--- src/rtl/tl_pkg.sv ---
// Shared TileLink constants and types for the client agent.
// Holds channel opcodes, grow/shrink/report permission params, transfer sizes,
// the command-op encoding and the FSM state types used by the agent.
package tl_pkg;

  // A-channel opcodes
  localparam logic [2:0] OpAPutFullData  = 3'd0;
  localparam logic [2:0] OpAGet          = 3'd4;
  localparam logic [2:0] OpAAcquireBlock = 3'd6;

  // C-channel opcodes
  localparam logic [2:0] OpCProbeAck = 3'd4;

  // D-channel opcodes
  localparam logic [2:0] OpDAccessAck     = 3'd0;
  localparam logic [2:0] OpDAccessAckData = 3'd1;
  localparam logic [2:0] OpDGrant         = 3'd4;
  localparam logic [2:0] OpDGrantData     = 3'd5;

  // Grow params (Acquire)
  localparam logic [2:0] ParamNtoB = 3'd0;
  localparam logic [2:0] ParamNtoT = 3'd1;
  localparam logic [2:0] ParamBtoT = 3'd2;

  // Shrink / report params (Probe ack, Release)
  localparam logic [2:0] ParamTtoB = 3'd0;
  localparam logic [2:0] ParamTtoN = 3'd1;
  localparam logic [2:0] ParamBtoN = 3'd2;
  localparam logic [2:0] ParamTtoT = 3'd3;
  localparam logic [2:0] ParamBtoB = 3'd4;
  localparam logic [2:0] ParamNtoN = 3'd5;

  // log2 of transfer size in bytes
  localparam logic [3:0] SizeBeat  = 4'd3;
  localparam logic [3:0] SizeBlock = 4'd6;

  // Beats in one block transfer (64 B over 8 B beats)
  localparam int unsigned BlockBeats = 8;

  typedef enum logic [1:0] {
    CmdGet     = 2'd0,
    CmdPutFull = 2'd1,
    CmdAcquire = 2'd2,
    CmdRsvd    = 2'd3
  } cmd_op_e;

  typedef enum logic [1:0] {
    StIdle,
    StASend,
    StDWait,
    StESend
  } main_state_e;

  typedef enum logic {
    StPIdle,
    StPAck
  } probe_state_e;

  function automatic logic [2:0] a_opcode_of(cmd_op_e op);
    unique case (op)
      CmdPutFull: return OpAPutFullData;
      CmdAcquire: return OpAAcquireBlock;
      default:    return OpAGet;
    endcase
  endfunction

  function automatic logic [3:0] a_size_of(cmd_op_e op);
    return (op == CmdAcquire) ? SizeBlock : SizeBeat;
  endfunction

endpackage

--- src/rtl/tl_client_agent_if.sv ---
// Bundle of the command/response port and TileLink A-E channels of the agent.
// master: agent view (drives cmd_ready, rsp_*, A/C/E payloads, b_ready, d_ready).
// slave : environment view (drives cmd_*, a_ready, B payload, c_ready, D payload, e_ready).
interface tl_client_agent_if #(
  parameter int unsigned ADDR_W   = 64,
  parameter int unsigned DATA_W   = 64,
  parameter int unsigned SOURCE_W = 4,
  parameter int unsigned SINK_W   = 4
);
  // Command / response
  logic              cmd_valid;
  logic              cmd_ready;
  logic [1:0]        cmd_op;
  logic [ADDR_W-1:0] cmd_addr;
  logic [2:0]        cmd_param;
  logic [DATA_W-1:0] cmd_data;
  logic [7:0]        cmd_mask;
  logic              rsp_valid;
  logic              rsp_last;
  logic              rsp_denied;
  logic              rsp_timeout;
  logic [DATA_W-1:0] rsp_data;
  // A
  logic                a_valid;
  logic                a_ready;
  logic [2:0]          a_opcode;
  logic [2:0]          a_param;
  logic [3:0]          a_size;
  logic [SOURCE_W-1:0] a_source;
  logic [ADDR_W-1:0]   a_address;
  logic [7:0]          a_mask;
  logic [DATA_W-1:0]   a_data;
  // B
  logic                b_valid;
  logic                b_ready;
  logic [2:0]          b_opcode;
  logic [2:0]          b_param;
  logic [3:0]          b_size;
  logic [SOURCE_W-1:0] b_source;
  logic [ADDR_W-1:0]   b_address;
  // C
  logic                c_valid;
  logic                c_ready;
  logic [2:0]          c_opcode;
  logic [2:0]          c_param;
  logic [3:0]          c_size;
  logic [SOURCE_W-1:0] c_source;
  logic [ADDR_W-1:0]   c_address;
  logic [DATA_W-1:0]   c_data;
  // D
  logic                d_valid;
  logic                d_ready;
  logic [2:0]          d_opcode;
  logic [1:0]          d_param;
  logic [3:0]          d_size;
  logic [SOURCE_W-1:0] d_source;
  logic [SINK_W-1:0]   d_sink;
  logic                d_denied;
  logic [DATA_W-1:0]   d_data;
  // E
  logic              e_valid;
  logic              e_ready;
  logic [SINK_W-1:0] e_sink;

  modport master (
    input  cmd_valid, cmd_op, cmd_addr, cmd_param, cmd_data, cmd_mask,
    output cmd_ready, rsp_valid, rsp_last, rsp_denied, rsp_timeout, rsp_data,
    output a_valid, a_opcode, a_param, a_size, a_source, a_address, a_mask, a_data,
    input  a_ready,
    input  b_valid, b_opcode, b_param, b_size, b_source, b_address,
    output b_ready,
    output c_valid, c_opcode, c_param, c_size, c_source, c_address, c_data,
    input  c_ready,
    input  d_valid, d_opcode, d_param, d_size, d_source, d_sink, d_denied, d_data,
    output d_ready,
    output e_valid, e_sink,
    input  e_ready
  );

  modport slave (
    output cmd_valid, cmd_op, cmd_addr, cmd_param, cmd_data, cmd_mask,
    input  cmd_ready, rsp_valid, rsp_last, rsp_denied, rsp_timeout, rsp_data,
    input  a_valid, a_opcode, a_param, a_size, a_source, a_address, a_mask, a_data,
    output a_ready,
    output b_valid, b_opcode, b_param, b_size, b_source, b_address,
    input  b_ready,
    input  c_valid, c_opcode, c_param, c_size, c_source, c_address, c_data,
    output c_ready,
    output d_valid, d_opcode, d_param, d_size, d_source, d_sink, d_denied, d_data,
    input  d_ready,
    input  e_valid, e_sink,
    output e_ready
  );
endinterface

--- src/rtl/tl_probe_responder.sv ---
// Answers every B-channel probe with a ProbeAck NtoN on C (the agent keeps no cache
// state), independently of the main transaction FSM.
// Ports: i_clk, i_rst (sync, active-high); B: i_b_valid/o_b_ready/i_b_size/i_b_address;
// C: o_c_valid/i_c_ready and the registered C payload outputs.
module tl_probe_responder
  import tl_pkg::*;
#(
  parameter int unsigned ADDR_W   = 64,
  parameter int unsigned DATA_W   = 64,
  parameter int unsigned SOURCE_W = 4,
  parameter int unsigned SRC_ID   = 0
) (
  input  logic                i_clk,
  input  logic                i_rst,
  input  logic                i_b_valid,
  output logic                o_b_ready,
  input  logic [3:0]          i_b_size,
  input  logic [ADDR_W-1:0]   i_b_address,
  output logic                o_c_valid,
  input  logic                i_c_ready,
  output logic [2:0]          o_c_opcode,
  output logic [2:0]          o_c_param,
  output logic [3:0]          o_c_size,
  output logic [SOURCE_W-1:0] o_c_source,
  output logic [ADDR_W-1:0]   o_c_address,
  output logic [DATA_W-1:0]   o_c_data
);

  probe_state_e      r_state;
  logic              r_b_ready;
  logic              r_c_valid;
  logic [3:0]        r_size;
  logic [ADDR_W-1:0] r_address;

  always_ff @(posedge i_clk) begin
    if (i_rst) begin
      r_state   <= StPIdle;
      r_b_ready <= 1'b0;
      r_c_valid <= 1'b0;
      r_size    <= '0;
      r_address <= '0;
    end else begin
      unique case (r_state)
        StPIdle: begin
          r_b_ready <= 1'b1;
          if (i_b_valid && r_b_ready) begin
            r_b_ready <= 1'b0;
            r_c_valid <= 1'b1;
            r_size    <= i_b_size;
            r_address <= i_b_address;
            r_state   <= StPAck;
          end
        end
        StPAck: begin
          if (i_c_ready) begin
            r_c_valid <= 1'b0;
            r_b_ready <= 1'b1;
            r_state   <= StPIdle;
          end
        end
        default: r_state <= StPIdle;
      endcase
    end
  end

  assign o_b_ready   = r_b_ready;
  assign o_c_valid   = r_c_valid;
  assign o_c_opcode  = OpCProbeAck;
  assign o_c_param   = ParamNtoN;
  assign o_c_size    = r_size;
  assign o_c_source  = SOURCE_W'(SRC_ID);
  assign o_c_address = r_address;
  assign o_c_data    = '0;

endmodule

--- src/rtl/tl_client_agent.sv ---
// TileLink client agent: turns one command at a time into an A request, collects the
// D response (single beat or 8-beat GrantData burst), finishes Acquires with GrantAck
// on E, and guards D_WAIT with a watchdog. Probes are served by tl_probe_responder.
// Ports: i_clk, i_rst (sync, active-high), io_tl (tl_client_agent_if.master).
module tl_client_agent
  import tl_pkg::*;
#(
  parameter int unsigned ADDR_W   = 64,
  parameter int unsigned DATA_W   = 64,
  parameter int unsigned SOURCE_W = 4,
  parameter int unsigned SINK_W   = 4,
  parameter int unsigned SRC_ID   = 0,
  parameter int unsigned TIMEOUT  = 1024
) (
  input logic              i_clk,
  input logic              i_rst,
  tl_client_agent_if.master io_tl
);

  localparam int unsigned WdogW = $clog2(TIMEOUT + 1);

  main_state_e       r_state;
  logic              r_cmd_ready;
  logic              r_a_valid;
  logic [2:0]        r_a_opcode;
  logic [2:0]        r_a_param;
  logic [3:0]        r_a_size;
  logic [ADDR_W-1:0] r_a_address;
  logic [7:0]        r_a_mask;
  logic [DATA_W-1:0] r_a_data;
  logic              r_d_ready;
  logic              r_e_valid;
  logic [SINK_W-1:0] r_e_sink;
  logic              r_rsp_valid;
  logic              r_rsp_last;
  logic              r_rsp_denied;
  logic              r_rsp_timeout;
  logic [DATA_W-1:0] r_rsp_data;
  logic [2:0]        r_beat;
  logic [WdogW-1:0]  r_wdog;

  cmd_op_e w_cmd_op;
  logic    w_d_known_op;
  logic    w_d_match;
  logic    w_unused;

  assign w_cmd_op     = cmd_op_e'(io_tl.cmd_op);
  assign w_d_known_op = (io_tl.d_opcode == OpDAccessAck) || (io_tl.d_opcode == OpDAccessAckData) ||
                        (io_tl.d_opcode == OpDGrant)     || (io_tl.d_opcode == OpDGrantData);
  // Beats for other sources are still handshaken (d_ready=1) but otherwise ignored.
  assign w_d_match    = io_tl.d_valid && r_d_ready && w_d_known_op &&
                        (io_tl.d_source == SOURCE_W'(SRC_ID));
  assign w_unused     = ^{io_tl.d_param, io_tl.d_size, io_tl.b_opcode, io_tl.b_param,
                          io_tl.b_source};

  always_ff @(posedge i_clk) begin
    if (i_rst) begin
      r_state       <= StIdle;
      r_cmd_ready   <= 1'b0;
      r_a_valid     <= 1'b0;
      r_a_opcode    <= '0;
      r_a_param     <= '0;
      r_a_size      <= '0;
      r_a_address   <= '0;
      r_a_mask      <= '0;
      r_a_data      <= '0;
      r_d_ready     <= 1'b0;
      r_e_valid     <= 1'b0;
      r_e_sink      <= '0;
      r_rsp_valid   <= 1'b0;
      r_rsp_last    <= 1'b0;
      r_rsp_denied  <= 1'b0;
      r_rsp_timeout <= 1'b0;
      r_rsp_data    <= '0;
      r_beat        <= '0;
      r_wdog        <= '0;
    end else begin
      // Response strobes are single-cycle pulses.
      r_rsp_valid   <= 1'b0;
      r_rsp_last    <= 1'b0;
      r_rsp_denied  <= 1'b0;
      r_rsp_timeout <= 1'b0;
      unique case (r_state)
        StIdle: begin
          r_cmd_ready <= 1'b1;
          // Reserved op is consumed without side effects; cmd_ready stays high.
          if (io_tl.cmd_valid && r_cmd_ready && (w_cmd_op != CmdRsvd)) begin
            r_cmd_ready <= 1'b0;
            r_a_valid   <= 1'b1;
            r_a_opcode  <= a_opcode_of(w_cmd_op);
            r_a_size    <= a_size_of(w_cmd_op);
            r_a_param   <= (w_cmd_op == CmdAcquire) ? io_tl.cmd_param : 3'd0;
            r_a_address <= io_tl.cmd_addr;
            r_a_mask    <= (w_cmd_op == CmdPutFull) ? io_tl.cmd_mask : 8'hFF;
            r_a_data    <= (w_cmd_op == CmdPutFull) ? io_tl.cmd_data : '0;
            r_state     <= StASend;
          end
        end
        StASend: begin
          if (io_tl.a_ready) begin
            r_a_valid <= 1'b0;
            r_d_ready <= 1'b1;
            r_wdog    <= '0;
            r_beat    <= '0;
            r_state   <= StDWait;
          end
        end
        StDWait: begin
          if (w_d_match) begin
            // Watchdog restarts on every accepted beat so a slow burst is not cut off.
            r_wdog       <= '0;
            r_rsp_valid  <= 1'b1;
            r_rsp_data   <= io_tl.d_data;
            r_rsp_denied <= io_tl.d_denied;
            if (io_tl.d_opcode == OpDGrantData) begin
              r_beat <= r_beat + 3'd1;
              if (r_beat == 3'd0) r_e_sink <= io_tl.d_sink;
              if (r_beat == 3'(BlockBeats - 1)) begin
                r_rsp_last <= 1'b1;
                r_d_ready  <= 1'b0;
                r_e_valid  <= 1'b1;
                r_state    <= StESend;
              end
            end else if (io_tl.d_opcode == OpDGrant) begin
              r_rsp_last <= 1'b1;
              r_e_sink   <= io_tl.d_sink;
              r_d_ready  <= 1'b0;
              r_e_valid  <= 1'b1;
              r_state    <= StESend;
            end else begin
              r_rsp_last  <= 1'b1;
              r_d_ready   <= 1'b0;
              r_cmd_ready <= 1'b1;
              r_state     <= StIdle;
            end
          end else if (r_wdog == WdogW'(TIMEOUT - 1)) begin
            r_rsp_valid   <= 1'b1;
            r_rsp_last    <= 1'b1;
            r_rsp_timeout <= 1'b1;
            r_rsp_data    <= '0;
            r_beat        <= '0;
            r_d_ready     <= 1'b0;
            r_cmd_ready   <= 1'b1;
            r_state       <= StIdle;
          end else begin
            r_wdog <= r_wdog + WdogW'(1);
          end
        end
        StESend: begin
          if (io_tl.e_ready) begin
            r_e_valid   <= 1'b0;
            r_cmd_ready <= 1'b1;
            r_state     <= StIdle;
          end
        end
        default: r_state <= StIdle;
      endcase
    end
  end

  assign io_tl.cmd_ready   = r_cmd_ready;
  assign io_tl.rsp_valid   = r_rsp_valid;
  assign io_tl.rsp_last    = r_rsp_last;
  assign io_tl.rsp_denied  = r_rsp_denied;
  assign io_tl.rsp_timeout = r_rsp_timeout;
  assign io_tl.rsp_data    = r_rsp_data;
  assign io_tl.a_valid     = r_a_valid;
  assign io_tl.a_opcode    = r_a_opcode;
  assign io_tl.a_param     = r_a_param;
  assign io_tl.a_size      = r_a_size;
  assign io_tl.a_source    = SOURCE_W'(SRC_ID);
  assign io_tl.a_address   = r_a_address;
  assign io_tl.a_mask      = r_a_mask;
  assign io_tl.a_data      = r_a_data;
  assign io_tl.d_ready     = r_d_ready;
  assign io_tl.e_valid     = r_e_valid;
  assign io_tl.e_sink      = r_e_sink;

  logic                w_b_ready;
  logic                w_c_valid;
  logic [2:0]          w_c_opcode;
  logic [2:0]          w_c_param;
  logic [3:0]          w_c_size;
  logic [SOURCE_W-1:0] w_c_source;
  logic [ADDR_W-1:0]   w_c_address;
  logic [DATA_W-1:0]   w_c_data;

  tl_probe_responder #(
    .ADDR_W   (ADDR_W),
    .DATA_W   (DATA_W),
    .SOURCE_W (SOURCE_W),
    .SRC_ID   (SRC_ID)
  ) u_probe (
    .i_clk       (i_clk),
    .i_rst       (i_rst),
    .i_b_valid   (io_tl.b_valid),
    .o_b_ready   (w_b_ready),
    .i_b_size    (io_tl.b_size),
    .i_b_address (io_tl.b_address),
    .o_c_valid   (w_c_valid),
    .i_c_ready   (io_tl.c_ready),
    .o_c_opcode  (w_c_opcode),
    .o_c_param   (w_c_param),
    .o_c_size    (w_c_size),
    .o_c_source  (w_c_source),
    .o_c_address (w_c_address),
    .o_c_data    (w_c_data)
  );

  assign io_tl.b_ready   = w_b_ready;
  assign io_tl.c_valid   = w_c_valid;
  assign io_tl.c_opcode  = w_c_opcode;
  assign io_tl.c_param   = w_c_param;
  assign io_tl.c_size    = w_c_size;
  assign io_tl.c_source  = w_c_source;
  assign io_tl.c_address = w_c_address;
  assign io_tl.c_data    = w_c_data;

endmodule

--- src/flat_wrapper.sv ---
// flat-port wrapper written by rule: the top's interface ports become plain ports
module tl_client_agent_flat import tl_pkg::*;
#(
  parameter int unsigned ADDR_W   = 64,
  parameter int unsigned DATA_W   = 64,
  parameter int unsigned SOURCE_W = 4,
  parameter int unsigned SINK_W   = 4,
  parameter int unsigned SRC_ID   = 0,
  parameter int unsigned TIMEOUT  = 1024
)
  (i_clk, i_rst, io_tl_cmd_valid, io_tl_cmd_op, io_tl_cmd_addr, io_tl_cmd_param, io_tl_cmd_data, io_tl_cmd_mask, io_tl_cmd_ready, io_tl_rsp_valid, io_tl_rsp_last, io_tl_rsp_denied, io_tl_rsp_timeout, io_tl_rsp_data, io_tl_a_valid, io_tl_a_opcode, io_tl_a_param, io_tl_a_size, io_tl_a_source, io_tl_a_address, io_tl_a_mask, io_tl_a_data, io_tl_a_ready, io_tl_b_valid, io_tl_b_opcode, io_tl_b_param, io_tl_b_size, io_tl_b_source, io_tl_b_address, io_tl_b_ready, io_tl_c_valid, io_tl_c_opcode, io_tl_c_param, io_tl_c_size, io_tl_c_source, io_tl_c_address, io_tl_c_data, io_tl_c_ready, io_tl_d_valid, io_tl_d_opcode, io_tl_d_param, io_tl_d_size, io_tl_d_source, io_tl_d_sink, io_tl_d_denied, io_tl_d_data, io_tl_d_ready, io_tl_e_valid, io_tl_e_sink, io_tl_e_ready);
  tl_client_agent_if #(.ADDR_W(ADDR_W), .DATA_W(DATA_W), .SOURCE_W(SOURCE_W), .SINK_W(SINK_W)) io_tl_i ();
  input logic i_clk;
  input logic i_rst;
  input wire logic [$bits(io_tl_i.cmd_valid)-1:0] io_tl_cmd_valid;
  input wire logic [$bits(io_tl_i.cmd_op)-1:0] io_tl_cmd_op;
  input wire logic [$bits(io_tl_i.cmd_addr)-1:0] io_tl_cmd_addr;
  input wire logic [$bits(io_tl_i.cmd_param)-1:0] io_tl_cmd_param;
  input wire logic [$bits(io_tl_i.cmd_data)-1:0] io_tl_cmd_data;
  input wire logic [$bits(io_tl_i.cmd_mask)-1:0] io_tl_cmd_mask;
  output wire logic [$bits(io_tl_i.cmd_ready)-1:0] io_tl_cmd_ready;
  output wire logic [$bits(io_tl_i.rsp_valid)-1:0] io_tl_rsp_valid;
  output wire logic [$bits(io_tl_i.rsp_last)-1:0] io_tl_rsp_last;
  output wire logic [$bits(io_tl_i.rsp_denied)-1:0] io_tl_rsp_denied;
  output wire logic [$bits(io_tl_i.rsp_timeout)-1:0] io_tl_rsp_timeout;
  output wire logic [$bits(io_tl_i.rsp_data)-1:0] io_tl_rsp_data;
  output wire logic [$bits(io_tl_i.a_valid)-1:0] io_tl_a_valid;
  output wire logic [$bits(io_tl_i.a_opcode)-1:0] io_tl_a_opcode;
  output wire logic [$bits(io_tl_i.a_param)-1:0] io_tl_a_param;
  output wire logic [$bits(io_tl_i.a_size)-1:0] io_tl_a_size;
  output wire logic [$bits(io_tl_i.a_source)-1:0] io_tl_a_source;
  output wire logic [$bits(io_tl_i.a_address)-1:0] io_tl_a_address;
  output wire logic [$bits(io_tl_i.a_mask)-1:0] io_tl_a_mask;
  output wire logic [$bits(io_tl_i.a_data)-1:0] io_tl_a_data;
  input wire logic [$bits(io_tl_i.a_ready)-1:0] io_tl_a_ready;
  input wire logic [$bits(io_tl_i.b_valid)-1:0] io_tl_b_valid;
  input wire logic [$bits(io_tl_i.b_opcode)-1:0] io_tl_b_opcode;
  input wire logic [$bits(io_tl_i.b_param)-1:0] io_tl_b_param;
  input wire logic [$bits(io_tl_i.b_size)-1:0] io_tl_b_size;
  input wire logic [$bits(io_tl_i.b_source)-1:0] io_tl_b_source;
  input wire logic [$bits(io_tl_i.b_address)-1:0] io_tl_b_address;
  output wire logic [$bits(io_tl_i.b_ready)-1:0] io_tl_b_ready;
  output wire logic [$bits(io_tl_i.c_valid)-1:0] io_tl_c_valid;
  output wire logic [$bits(io_tl_i.c_opcode)-1:0] io_tl_c_opcode;
  output wire logic [$bits(io_tl_i.c_param)-1:0] io_tl_c_param;
  output wire logic [$bits(io_tl_i.c_size)-1:0] io_tl_c_size;
  output wire logic [$bits(io_tl_i.c_source)-1:0] io_tl_c_source;
  output wire logic [$bits(io_tl_i.c_address)-1:0] io_tl_c_address;
  output wire logic [$bits(io_tl_i.c_data)-1:0] io_tl_c_data;
  input wire logic [$bits(io_tl_i.c_ready)-1:0] io_tl_c_ready;
  input wire logic [$bits(io_tl_i.d_valid)-1:0] io_tl_d_valid;
  input wire logic [$bits(io_tl_i.d_opcode)-1:0] io_tl_d_opcode;
  input wire logic [$bits(io_tl_i.d_param)-1:0] io_tl_d_param;
  input wire logic [$bits(io_tl_i.d_size)-1:0] io_tl_d_size;
  input wire logic [$bits(io_tl_i.d_source)-1:0] io_tl_d_source;
  input wire logic [$bits(io_tl_i.d_sink)-1:0] io_tl_d_sink;
  input wire logic [$bits(io_tl_i.d_denied)-1:0] io_tl_d_denied;
  input wire logic [$bits(io_tl_i.d_data)-1:0] io_tl_d_data;
  output wire logic [$bits(io_tl_i.d_ready)-1:0] io_tl_d_ready;
  output wire logic [$bits(io_tl_i.e_valid)-1:0] io_tl_e_valid;
  output wire logic [$bits(io_tl_i.e_sink)-1:0] io_tl_e_sink;
  input wire logic [$bits(io_tl_i.e_ready)-1:0] io_tl_e_ready;
  assign io_tl_i.cmd_valid = io_tl_cmd_valid;
  assign io_tl_i.cmd_op = io_tl_cmd_op;
  assign io_tl_i.cmd_addr = io_tl_cmd_addr;
  assign io_tl_i.cmd_param = io_tl_cmd_param;
  assign io_tl_i.cmd_data = io_tl_cmd_data;
  assign io_tl_i.cmd_mask = io_tl_cmd_mask;
  assign io_tl_cmd_ready = io_tl_i.cmd_ready;
  assign io_tl_rsp_valid = io_tl_i.rsp_valid;
  assign io_tl_rsp_last = io_tl_i.rsp_last;
  assign io_tl_rsp_denied = io_tl_i.rsp_denied;
  assign io_tl_rsp_timeout = io_tl_i.rsp_timeout;
  assign io_tl_rsp_data = io_tl_i.rsp_data;
  assign io_tl_a_valid = io_tl_i.a_valid;
  assign io_tl_a_opcode = io_tl_i.a_opcode;
  assign io_tl_a_param = io_tl_i.a_param;
  assign io_tl_a_size = io_tl_i.a_size;
  assign io_tl_a_source = io_tl_i.a_source;
  assign io_tl_a_address = io_tl_i.a_address;
  assign io_tl_a_mask = io_tl_i.a_mask;
  assign io_tl_a_data = io_tl_i.a_data;
  assign io_tl_i.a_ready = io_tl_a_ready;
  assign io_tl_i.b_valid = io_tl_b_valid;
  assign io_tl_i.b_opcode = io_tl_b_opcode;
  assign io_tl_i.b_param = io_tl_b_param;
  assign io_tl_i.b_size = io_tl_b_size;
  assign io_tl_i.b_source = io_tl_b_source;
  assign io_tl_i.b_address = io_tl_b_address;
  assign io_tl_b_ready = io_tl_i.b_ready;
  assign io_tl_c_valid = io_tl_i.c_valid;
  assign io_tl_c_opcode = io_tl_i.c_opcode;
  assign io_tl_c_param = io_tl_i.c_param;
  assign io_tl_c_size = io_tl_i.c_size;
  assign io_tl_c_source = io_tl_i.c_source;
  assign io_tl_c_address = io_tl_i.c_address;
  assign io_tl_c_data = io_tl_i.c_data;
  assign io_tl_i.c_ready = io_tl_c_ready;
  assign io_tl_i.d_valid = io_tl_d_valid;
  assign io_tl_i.d_opcode = io_tl_d_opcode;
  assign io_tl_i.d_param = io_tl_d_param;
  assign io_tl_i.d_size = io_tl_d_size;
  assign io_tl_i.d_source = io_tl_d_source;
  assign io_tl_i.d_sink = io_tl_d_sink;
  assign io_tl_i.d_denied = io_tl_d_denied;
  assign io_tl_i.d_data = io_tl_d_data;
  assign io_tl_d_ready = io_tl_i.d_ready;
  assign io_tl_e_valid = io_tl_i.e_valid;
  assign io_tl_e_sink = io_tl_i.e_sink;
  assign io_tl_i.e_ready = io_tl_e_ready;
  tl_client_agent #(.ADDR_W(ADDR_W), .DATA_W(DATA_W), .SOURCE_W(SOURCE_W), .SINK_W(SINK_W), .SRC_ID(SRC_ID), .TIMEOUT(TIMEOUT)) u_core (.i_clk(i_clk), .i_rst(i_rst), .io_tl(io_tl_i));
endmodule
--- config.mk ---
export PLATFORM = ihp-sg13g2
export DESIGN_NAME = tl_client_agent_flat
export DESIGN_NICKNAME = d
export VERILOG_FILES = /design/src/rtl/tl_pkg.sv /design/src/rtl/tl_client_agent_if.sv /design/src/rtl/tl_probe_responder.sv /design/src/rtl/tl_client_agent.sv /design/src/flat_wrapper.sv
export SDC_FILE = /design/constraint.sdc
export NUM_CORES = 1
export LEC_CHECK = 0
export BUFFER_PORTS_ARGS = -buffer_cell sg13g2_buf_1
export CAP_MARGIN = 15
export CORE_MARGIN = 20
export CORE_UTILIZATION = 35
export DETAILED_ROUTE_END_ITERATION = 6
export PLACE_DENSITY = 0.73
export SLEW_MARGIN = 15
export SYNTH_ARGS = -nofsm -noshare
export SYNTH_HDL_FRONTEND = slang
export SYNTH_SLANG_ARGS = --single-unit
--- constraint.sdc ---
create_clock -name i_clk -period 1.4 [get_ports i_clk]
set_clock_uncertainty 0.1 [all_clocks]
set_input_delay 0.28 -clock i_clk [delete_from_list [all_inputs] [get_ports i_clk]]
set_output_delay 0.28 -clock i_clk [all_outputs]
set_load 0.02 [all_outputs]
# == After elaboration in Yosys (flattened, before gate mapping) ==
# Index checks and enable logic that the tools add are counted.
# totals
ff_bits,309
latchBits,0
mem_bits_rw,0
romBits,0
inputBits,309
output_inout_bits,370
word_cells,153
mem_count,0
# op_classes
addsub,2
multipliers,0
div,0
magnitude_cmp,0
eq_ne,26
shifts,0
mux,64
bitwise,3
reduce_logical,34
# op_table
operator,count
2-to-1 mux 64 bit,3
2-to-1 mux 11 bit,3
2-to-1 mux 1 bit,29
one-hot mux 11 bit (2 select lines),1
2-to-1 mux 3 bit,6
2-to-1 mux 2 bit,8
AND reduction 5 bit,3
2-to-1 mux 4 bit,3
inequality test 2 bit (second input constant),6
inequality test 3 bit (second input constant),4
one-hot mux 1 bit (2 select lines),6
one-hot mux 3 bit (2 select lines),2
AND reduction 4 bit,3
adder 11 x 1 -> 11 bit (second input constant),1
== test 11 x 10 -> 1 bit (second input constant),1
nonzero test 2 bit,5
== test 3 bit (second input constant),3
2-to-1 mux 8 bit,1
one-hot mux 2 bit (4 select lines),1
AND reduction 2 bit,4
== test 2 bit (second input constant),3
logical AND 1 bit,6
logical NOT 3 bit,2
inequality test 3 x 1 -> 1 bit (second input constant),2
15 further kinds,23

# == Logic depth before layout (Yosys ltp) ==
# Gate-level depths: netlist of run 1.
# depth
depth_word,8
depth_mapped,9
ltp_nobuf,5

# == Cells and area by module ==
# A second synthesis of run 1 with hierarchy kept.
# hier_totals
cells_unflattened,1271
hier_area_um2,24883.8
# modules_own_cells
mod,n_inst,cells_each,area_each_um2,seq_area_each_um2
tl_client_agent,1,964,18531.6,11512.4
tl_probe_responder,1,307,6352.2,3478.2

# == Worst setup path after synthesis of run 1 ==
# No wires, ideal clock.
# synth_timing
kind,in2reg
startpoint,in io_tl_d_opcode[1]
endpoint,reg u_core.r_beat[1]
setup_time_ns,0.130
arrival_time_ns,1.135
required_time_ns,1.170
setup_slack_ns,0.034
path_stages,9
path_buffers,4
path_cell_list,or4_1 buf_4 nor3_2 and2_1 buf_4 buf_8 buf_8 o21ai_1 o21ai_1
# synth_via
elab_chain_cells,8
word_cells_on_any_way,14
classes_between,5 x eq/ne; 2 x mux; 7 x reduce/logical
# synth_rtl
item,line,rtl
start: declaration,flat_wrapper.sv:52,input wire logic [$bits(io_tl_i.d_opcode)-1:0] io_tl_d_opcode;
== test 3 x 1 -> 1 bit / logical NOT 3 bit (equally long branches),tl_client_agent.sv:48,assign w_d_known_op = (io_tl.d_opcode == OpDAccessAck) || (io_tl.d_opcode == OpDAccessAckData) ||
logical OR 1 bit (2 in series),tl_client_agent.sv:48,
logical OR 1 bit,tl_client_agent.sv:49,(io_tl.d_opcode == OpDGrant) || (io_tl.d_opcode == OpDGrantData);
logical AND 1 bit (2 in series),tl_client_agent.sv:51,assign w_d_match = io_tl.d_valid && r_d_ready && w_d_known_op &&
inequality test 3 bit (no line) (tied with other cells),--,
AND reduction 4 bit (no line) / one-hot mux 3 bit (2 select lines) (equally long branches),--,
end signal: assignment,tl_client_agent.sv:116,r_beat <= r_beat + 3'd1;
end: declaration,tl_client_agent.sv:39,logic [2:0] r_beat;
# Several ways; a longest one is shown, not always the timed one.
# A chain may end at the register's enable or synchronous reset.

# == Worst setup path after layout of run 1 ==
# layout_timing
startpoint,reg u_core.r_state[0]
endpoint,reg u_core.r_state[0]
# layout_via
elab_chain_cells,3
word_cells_on_any_way,11
classes_between,8 x eq/ne; 1 x mux; 2 x reduce/logical
# layout_rtl
item,line,rtl
start: declaration,tl_client_agent.sv:22,main_state_e r_state;
start signal: assignment,tl_client_agent.sv:58,r_state <= StIdle;
start signal: assignment,tl_client_agent.sv:96,r_state <= StASend;
start signal: assignment,tl_client_agent.sv:105,r_state <= StDWait;
== test 2 bit (tied with other cells),tl_client_agent.sv:83,unique case (r_state)
inequality test 4 bit (no line) (tied with other cells),--,
AND reduction 5 bit (no line),--,
# Several ways; a longest one is shown, not always the timed one.

==> results of run 1 <==
-- cells by family after synthesis --
group | Yosys count | share of synthesized area
AO/OA/AOI/OAI | 328 | 0.130
buffers and inverters | 269 | 0.0894
flip-flops | 306 | 0.618
multiplexers | 4 | 0.00299
other | 2 | 0.000599
AND/OR/NAND/NOR | 500 | 0.159
-- repair_timing --
item	4_1_cts	5_1_grt
hold buffers	37	21
setup endpoints to repair	116	169
endpoints found under the hold margin	37	21
pin swaps	3	40
resized for setup	5	51
setup buffers	2	25
-- cells in the mapped netlist, drive strengths merged --
cell    count
nand2     349
dfrbpq    306
buf       184
a21oi     165
o21ai      87
inv        85
nor2       81
a22oi      65
nor3       17
and2       12
nand3       9
a221oi      7
nand2b      7
nand3b      7
a21o        4
and3        4
mux2        4
nor2b       4
nand4       3
nor4        3
or3         2
and4        1
or4         1
tiehi       1
tielo       1
-- worst min-delay path by stage --
| stage | from | slack (ns) | end | depth (start not counted) |
|---|---|---|---|---|
| after CTS | io_tl_cmd_addr[42] | 0.00009 | u_core.io_tl.a_address[42] | 3 |
| final | io_tl_b_address[49] | 0.03 | u_core.u_probe.o_c_address[49] | 3 |
| after global placement | u_core.r_wdog[10] | 0.18 | u_core.r_wdog[10] | 2 |
| after floorplan | u_core.r_wdog[10] | 0.17 | u_core.r_wdog[10] | 2 |
| after global routing | io_tl_cmd_data[11] | -0.003 | u_core.io_tl.a_data[11] | 3 |
| after detailed placement | u_core.r_wdog[10] | 0.18 | u_core.r_wdog[10] | 2 |
-- through the flow --
step                      std cells   util  setup WS (ns)  setup TNS [ns]  instance area [µm²]
after CTS                      2468  0.506        0.00944               0                34200
after floorplan                1793      -         0.0344               0                27000
final                          2514  0.521         0.0252               0                35200
after global routing           2514  0.521        -0.0687          -0.841                35200
after detailed placement       2379  0.466         -0.256          -25.49                31500
after global placement         2378  0.466         -0.256          -22.02                31500
-- report_power, final --
group | internal (mW) | switching, mW
clock network | 4.71 | 2.59
logic | 1.33 | 1.95
registers | 12.6 | 0.200
-- state kept, by name, indices dropped and copies added, names as in the netlist, 3 cells and up --
register	flops
u_core.r_wdog	11
u_core.io_tl.a_mask	8
u_core.io_tl.a_address	64
u_core.io_tl.a_param	3
u_core.r_beat	3
u_core.io_tl.e_sink	4
u_core.u_probe.o_c_address	64
u_core.io_tl.rsp_data	64
u_core.u_probe.o_c_size	4
u_core.io_tl.a_data	64
-- routing by layer --
layer / vias up / routed length, µm / GRT usage
Metal1: 6599 / - / -
Metal2: 5843 / 35700 / 0.229
Metal3: 334 / 31200 / 0.153
Metal4: 0 / 2700 / 0.00254
Metal5: - / 0 / 0
-- area by class of cell --
type,count,area (µm²)
Fill cell,3723,32400
Sequential cell,306,15000
Inverter,85,463
Tie cell,386,2800
Timing Repair Buffer,855,7750
Clock buffer,50,2070
Multi-Input combinational cell,832,7110
-- worst max-delay path: stages, from the launching register on --
cell and delay [ns]:
dfrbpq_2 0.19, nor2_2 0.06, buf_1 0.08, buf_1 0.06, buf_1 0.07, buf_1 0.08
buf_1 0.07, buf_1 0.06, buf_1 0.07, buf_1 0.06, buf_1 0.07, a221oi_1 0.13
a21oi_1 0.09, nor2_1 0.06
==> impl_results.md, run 1 <==
* Global Route Usage Sum at 0.0942
* Synth warn at 1
* CP endpoint kind: flop
* Die area at 0.0919 mm²
* Worst Hold Class: in -> reg
* Site Rows at approximately 70
* Setup crit start: u_core.r_state[0]
* Nets at 2823
* DRT antenna net count at 0
* CTS tree: done
* Final setup fails at 0
* Area Growth Syn to Fin at 45.2%
* Post-synthesis sequential area ratio at 0.618
* Largest net degree at the start of global routing at 9
* Max-fanout violation count at 0
* Placer congestion estimate at 0.655
* # port buffers at 582
* Via/cell ratio at 5.08
* Worst R2R End: u_core.r_state[0]
* Max-slew headroom at 0.921
* Pwr per Cell Area at 664 mW/mm²
* # Max-Cap Violations at 0
* First-pass GRT wire length at roughly 100 mm
* Avg WL per Cell at 27.7 µm
* FF-to-FF Start: u_core.r_state[0]
* Post-route DRC at 0
* Final hold viol count at 0
* DR vias at about 13k
* F_max at 0.727 GHz
* Synth cell types at 31
* CTS sink cnt at between 300 and 400
* Final min period at between 1 and 1.5 ns
* Fin crit share at 0.982
* Synth Register Bits at roughly 310
* Syn_area_per_cell at roughly 17 µm²
* H-tree depth at 3
* Setup repair after global routing missed its margin: true
* Yosys top cell by area: dfrbpq_1
* GR Overflow Total at 0
* Tot Pwr at roughly 23 mW
* Fraction of layout cells with a size suffix above 1 at 0.0644
* Synthesized area at between 0.02 and 0.025 mm²
* Iteration count of the initial detailed-routing pass at 5
* Worst EP arrival at around 1.5 ns
* Core area at slightly below 0.07 mm²
* Final slew viol count at 0
* Worst reg-to-reg setup slack at 0.03 ns
* I/O Pins at about 680
* Most frequent cells in the layout: buf_1 (704), nand2_1 (348), tiehi (309)
* Run status: finished clean
* Worst Path Class, Setup: reg -> reg
* Least-Margin Pin Slew at around 0.20 ns
* R2r worst-path depth at 13
* Lkg Pwr at about 2200 nW
* HPWL Detailed at about 56 mm
* Num tapcells at 0
* Crit Path Max Fanout at 3
* Starting Density at 0.359
* CTS max path bufs at 3
* CP required at ~1.5 ns
* Synth Instances at 1409
* Share of the synthesized area in the top cell type at 0.618
* # diodes at 0
* Antenna violations before repair at 0
* Worst skew pair latency at roughly 0.32 ns
* Root Driver: buf_8
* Final wirelength at 69.6 mm
* Top cells by area, synth: dfrbpq_1 (62%), nand2_1 (10%), a21oi_1 (6.2%), buf_1 (4.1%), o21ai_1 (3.3%)
* Chip Width at 303 µm
* VDD IR max at ~10 mV
* CTS buffer count at 48
* Crit path to: u_core.r_state[0]
* Hold Slack at about 0.027 ns
* Reg clk slew, reported paths at about 0.030 ns
* Number of global-route vias before repair at ~13k
* Most common cell after layout, fill and taps aside: buf_1
* Critical Path Source Type: flop
* Die span in y at between 300 and 400 µm
* DRT iter0 DRCs at approximately 670
(Power assumes the default switching activity.)
==> inputs of run 2 (changes only) <==
--- a/config.mk
+++ b/config.mk
@@ -6,11 +6,10 @@
 export NUM_CORES = 1
 export LEC_CHECK = 0
 export BUFFER_PORTS_ARGS = -buffer_cell sg13g2_buf_1
-export CAP_MARGIN = 15
 export CORE_MARGIN = 20
-export CORE_UTILIZATION = 35
+export CORE_UTILIZATION = 44
 export DETAILED_ROUTE_END_ITERATION = 6
-export PLACE_DENSITY = 0.73
+export PLACE_DENSITY = 0.87
 export SLEW_MARGIN = 15
 export SYNTH_ARGS = -nofsm -noshare
 export SYNTH_HDL_FRONTEND = slang
==> impl_results.md, run 2 (synthesis results as in run 1) <==
* CP endpoint kind: flop
* CTS buffer count at 48
* Setup repair after global routing missed its margin: true
* DRT antenna net count at 0
* Avg WL per Cell at approximately 28 µm
* GR Overflow Total at 0
* Die span in y at between 200 and 300 µm
* Filler Cell Count at about 2.6k
* Chip Width at 275 µm
* Clk pwr share at 0.312
* Global Route Usage Sum at 0.114
* DRT iter0 DRCs at 937
* Placer congestion estimate at roughly 0.67
* HPWL Detailed at 56.5 mm
* Most used cell, CP: buf_8
* Pint at between 15 and 20 mW
* Final hold viol count at 0
* I/O Pins at roughly 680
* # diodes at 0
* Area Growth Syn to Fin at 40.8%
* Worst skew pair latency at 0.31 ns
* Crit Path Max Fanout at 7
* Worst Hold Class: in -> reg
* Final slew viol count at 0
* VDD IR max at 15.0 mV
* Most common cell after layout, fill and taps aside: buf_1
* Worst-path cell chain: nor2_2 -> nand4_1 -> nor3_2 -> buf_8 -> buf_8 -> buf_8 -> a22oi_1 -> nor2_1
* F_max at between 0.7 and 0.8 GHz
* Max-fanout violation count at 0
* Fraction of layout cells with a size suffix above 1 at 0.0639
* Psw at 4.63 mW
* CP required at ~1.5 ns
* Iteration count of the initial detailed-routing pass at 5
* Nets at around 2.8k
* Logic pwr share at 0.134
* Largest net degree at the start of global routing at 9
* CTS tree: done
* Die area at roughly 0.075 mm²
* Least-Margin Pin Slew at approximately 0.26 ns
* Lkg Pwr at between 1000 and 1500 nW
* CP max stage cell: nor3_2
* Post-route DRC at 0
* Num tapcells at 0
* CTS max path bufs at 3
* DR vias at about 13k
* Antenna violations before repair at 0
* Final wirelength at 68.5 mm
* Slowest stage delay, CP at roughly 0.19 ns
* H-tree depth at 3
* Tot Pwr at between 20 and 25 mW
* Worst EP arrival at 1.39 ns
* # Max-Cap Violations at 0
* Starting Density at 0.449
* Top Family by Delay on Critical Path: simple AND/OR/NAND/NOR gates
* Sequential cell area at 0.0150 mm²
* Multi-input logic area at roughly 0.007 mm²
* Root Driver: buf_8
* Site Rows at 61
* Critical path buffer and inverter count at 3
* Most frequent cells in the layout: buf_1 (704), nand2_1 (349), tiehi (309)
* Setup total negative slack at 0 ns
* Number of global-route vias before repair at roughly 13k
* Sw frac at 0.200
* Pwr per Cell Area at between 600 and 700 mW/mm²
* Run status: finished clean
* CTS sink cnt at slightly above 300
* Via/cell ratio at between 5 and 6
* Worst Path Class, Setup: reg -> reg
* Share of power burned in registers at 0.554
* Core area at roughly 0.054 mm²
* Critical Path Source Type: flop
* Fin crit share at 0.945
* Max-slew headroom at 0.897
* First-pass GRT wire length at approximately 99 mm
* Final min period at ~1.3 ns
* Final setup fails at 0
* # port buffers at a little under 600
* Reg clk slew, reported paths at 0.03 ns
==> run 2: layer usage <==
metal | vias up | global-route usage | part of all wire | routed length, µm
Metal5 | - | 0 | 0.000088 | 6
Metal4 | 4 | 0.00606 | 0.044 | 3040
Metal3 | 418 | 0.179 | 0.44 | 30200
Metal2 | 5897 | 0.281 | 0.51 | 35200
Metal1 | 6487 | - | - | -
==> run 2: power by group through the flow <==
stage	clock (mW)	sequential [mW]	combinational, mW
floorplan	0	13.1	1.44
global placement	0	12.9	2.74
detailed placement	0	12.9	2.87
CTS	7.28	12.8	2.93
global route	7.56	12.8	3.38
finish	7.22	12.8	3.09
==> run 2: path summary, 6_finish.rpt <==
check	from	endpoint	slack (ns)	cells past startpoint
worst min-delay path	io_tl_d_data[44]	u_core.io_tl.rsp_data[44]	0.03	3
worst max register to register	u_core.r_state[1]	u_core.io_tl.a_data[15]	0.08	8
worst max-delay path	u_core.r_state[1]	u_core.io_tl.a_data[15]	0.08	8
worst min register to register	u_core.io_tl.a_size[1]	u_core.io_tl.a_size[1]	0.19	2
==> run 2: per-stage QoR <==
step / instance area (µm²) / std cells / utilization / hold WS [ns] / setup WS, ns
after CTS: 33900 / 2449 / 0.627 / 0.00313 / -0.0135
after global placement: 31700 / 2392 / 0.587 / 0.178 / -0.148
after detailed placement: 31700 / 2398 / 0.587 / 0.187 / -0.357
after global routing: 34100 / 2458 / 0.632 / 0.000422 / -0.0483
after floorplan: 27000 / 1793 / - / 0.165 / 0.0344
final: 34100 / 2458 / 0.632 / 0.0316 / 0.0777
==> run 2: what timing repair did <==
action | CTS | global route
endpoints found under the hold margin | 0 | 1
pin swaps | 4 | 16
hold buffers | 0 | 1
gates cloned | 0 | 0
gates resized for setup | 14 | 40
setup buffers | 1 | 8
setup endpoints to repair | 106 | 204
==> run 2: tightest hold or removal path, delay by kind of cell <==
| kind | cells | cell delay, ns |
|---|---|---|
| AO/OA/AOI/OAI | 1 | 0.04 |
| buffers and inverters | 1 | 0.05 |
| AND/OR/NAND/NOR | 1 | 0.03 |
==> run 2: layout make-up <==
cell class                      instances  share of cell area
Timing Repair Buffer                  799               0.197
Sequential cell                       306               0.439
Inverter                               85              0.0136
Multi-Input combinational cell        832               0.208
Tie cell                              386              0.0821
Clock buffer                           50              0.0607
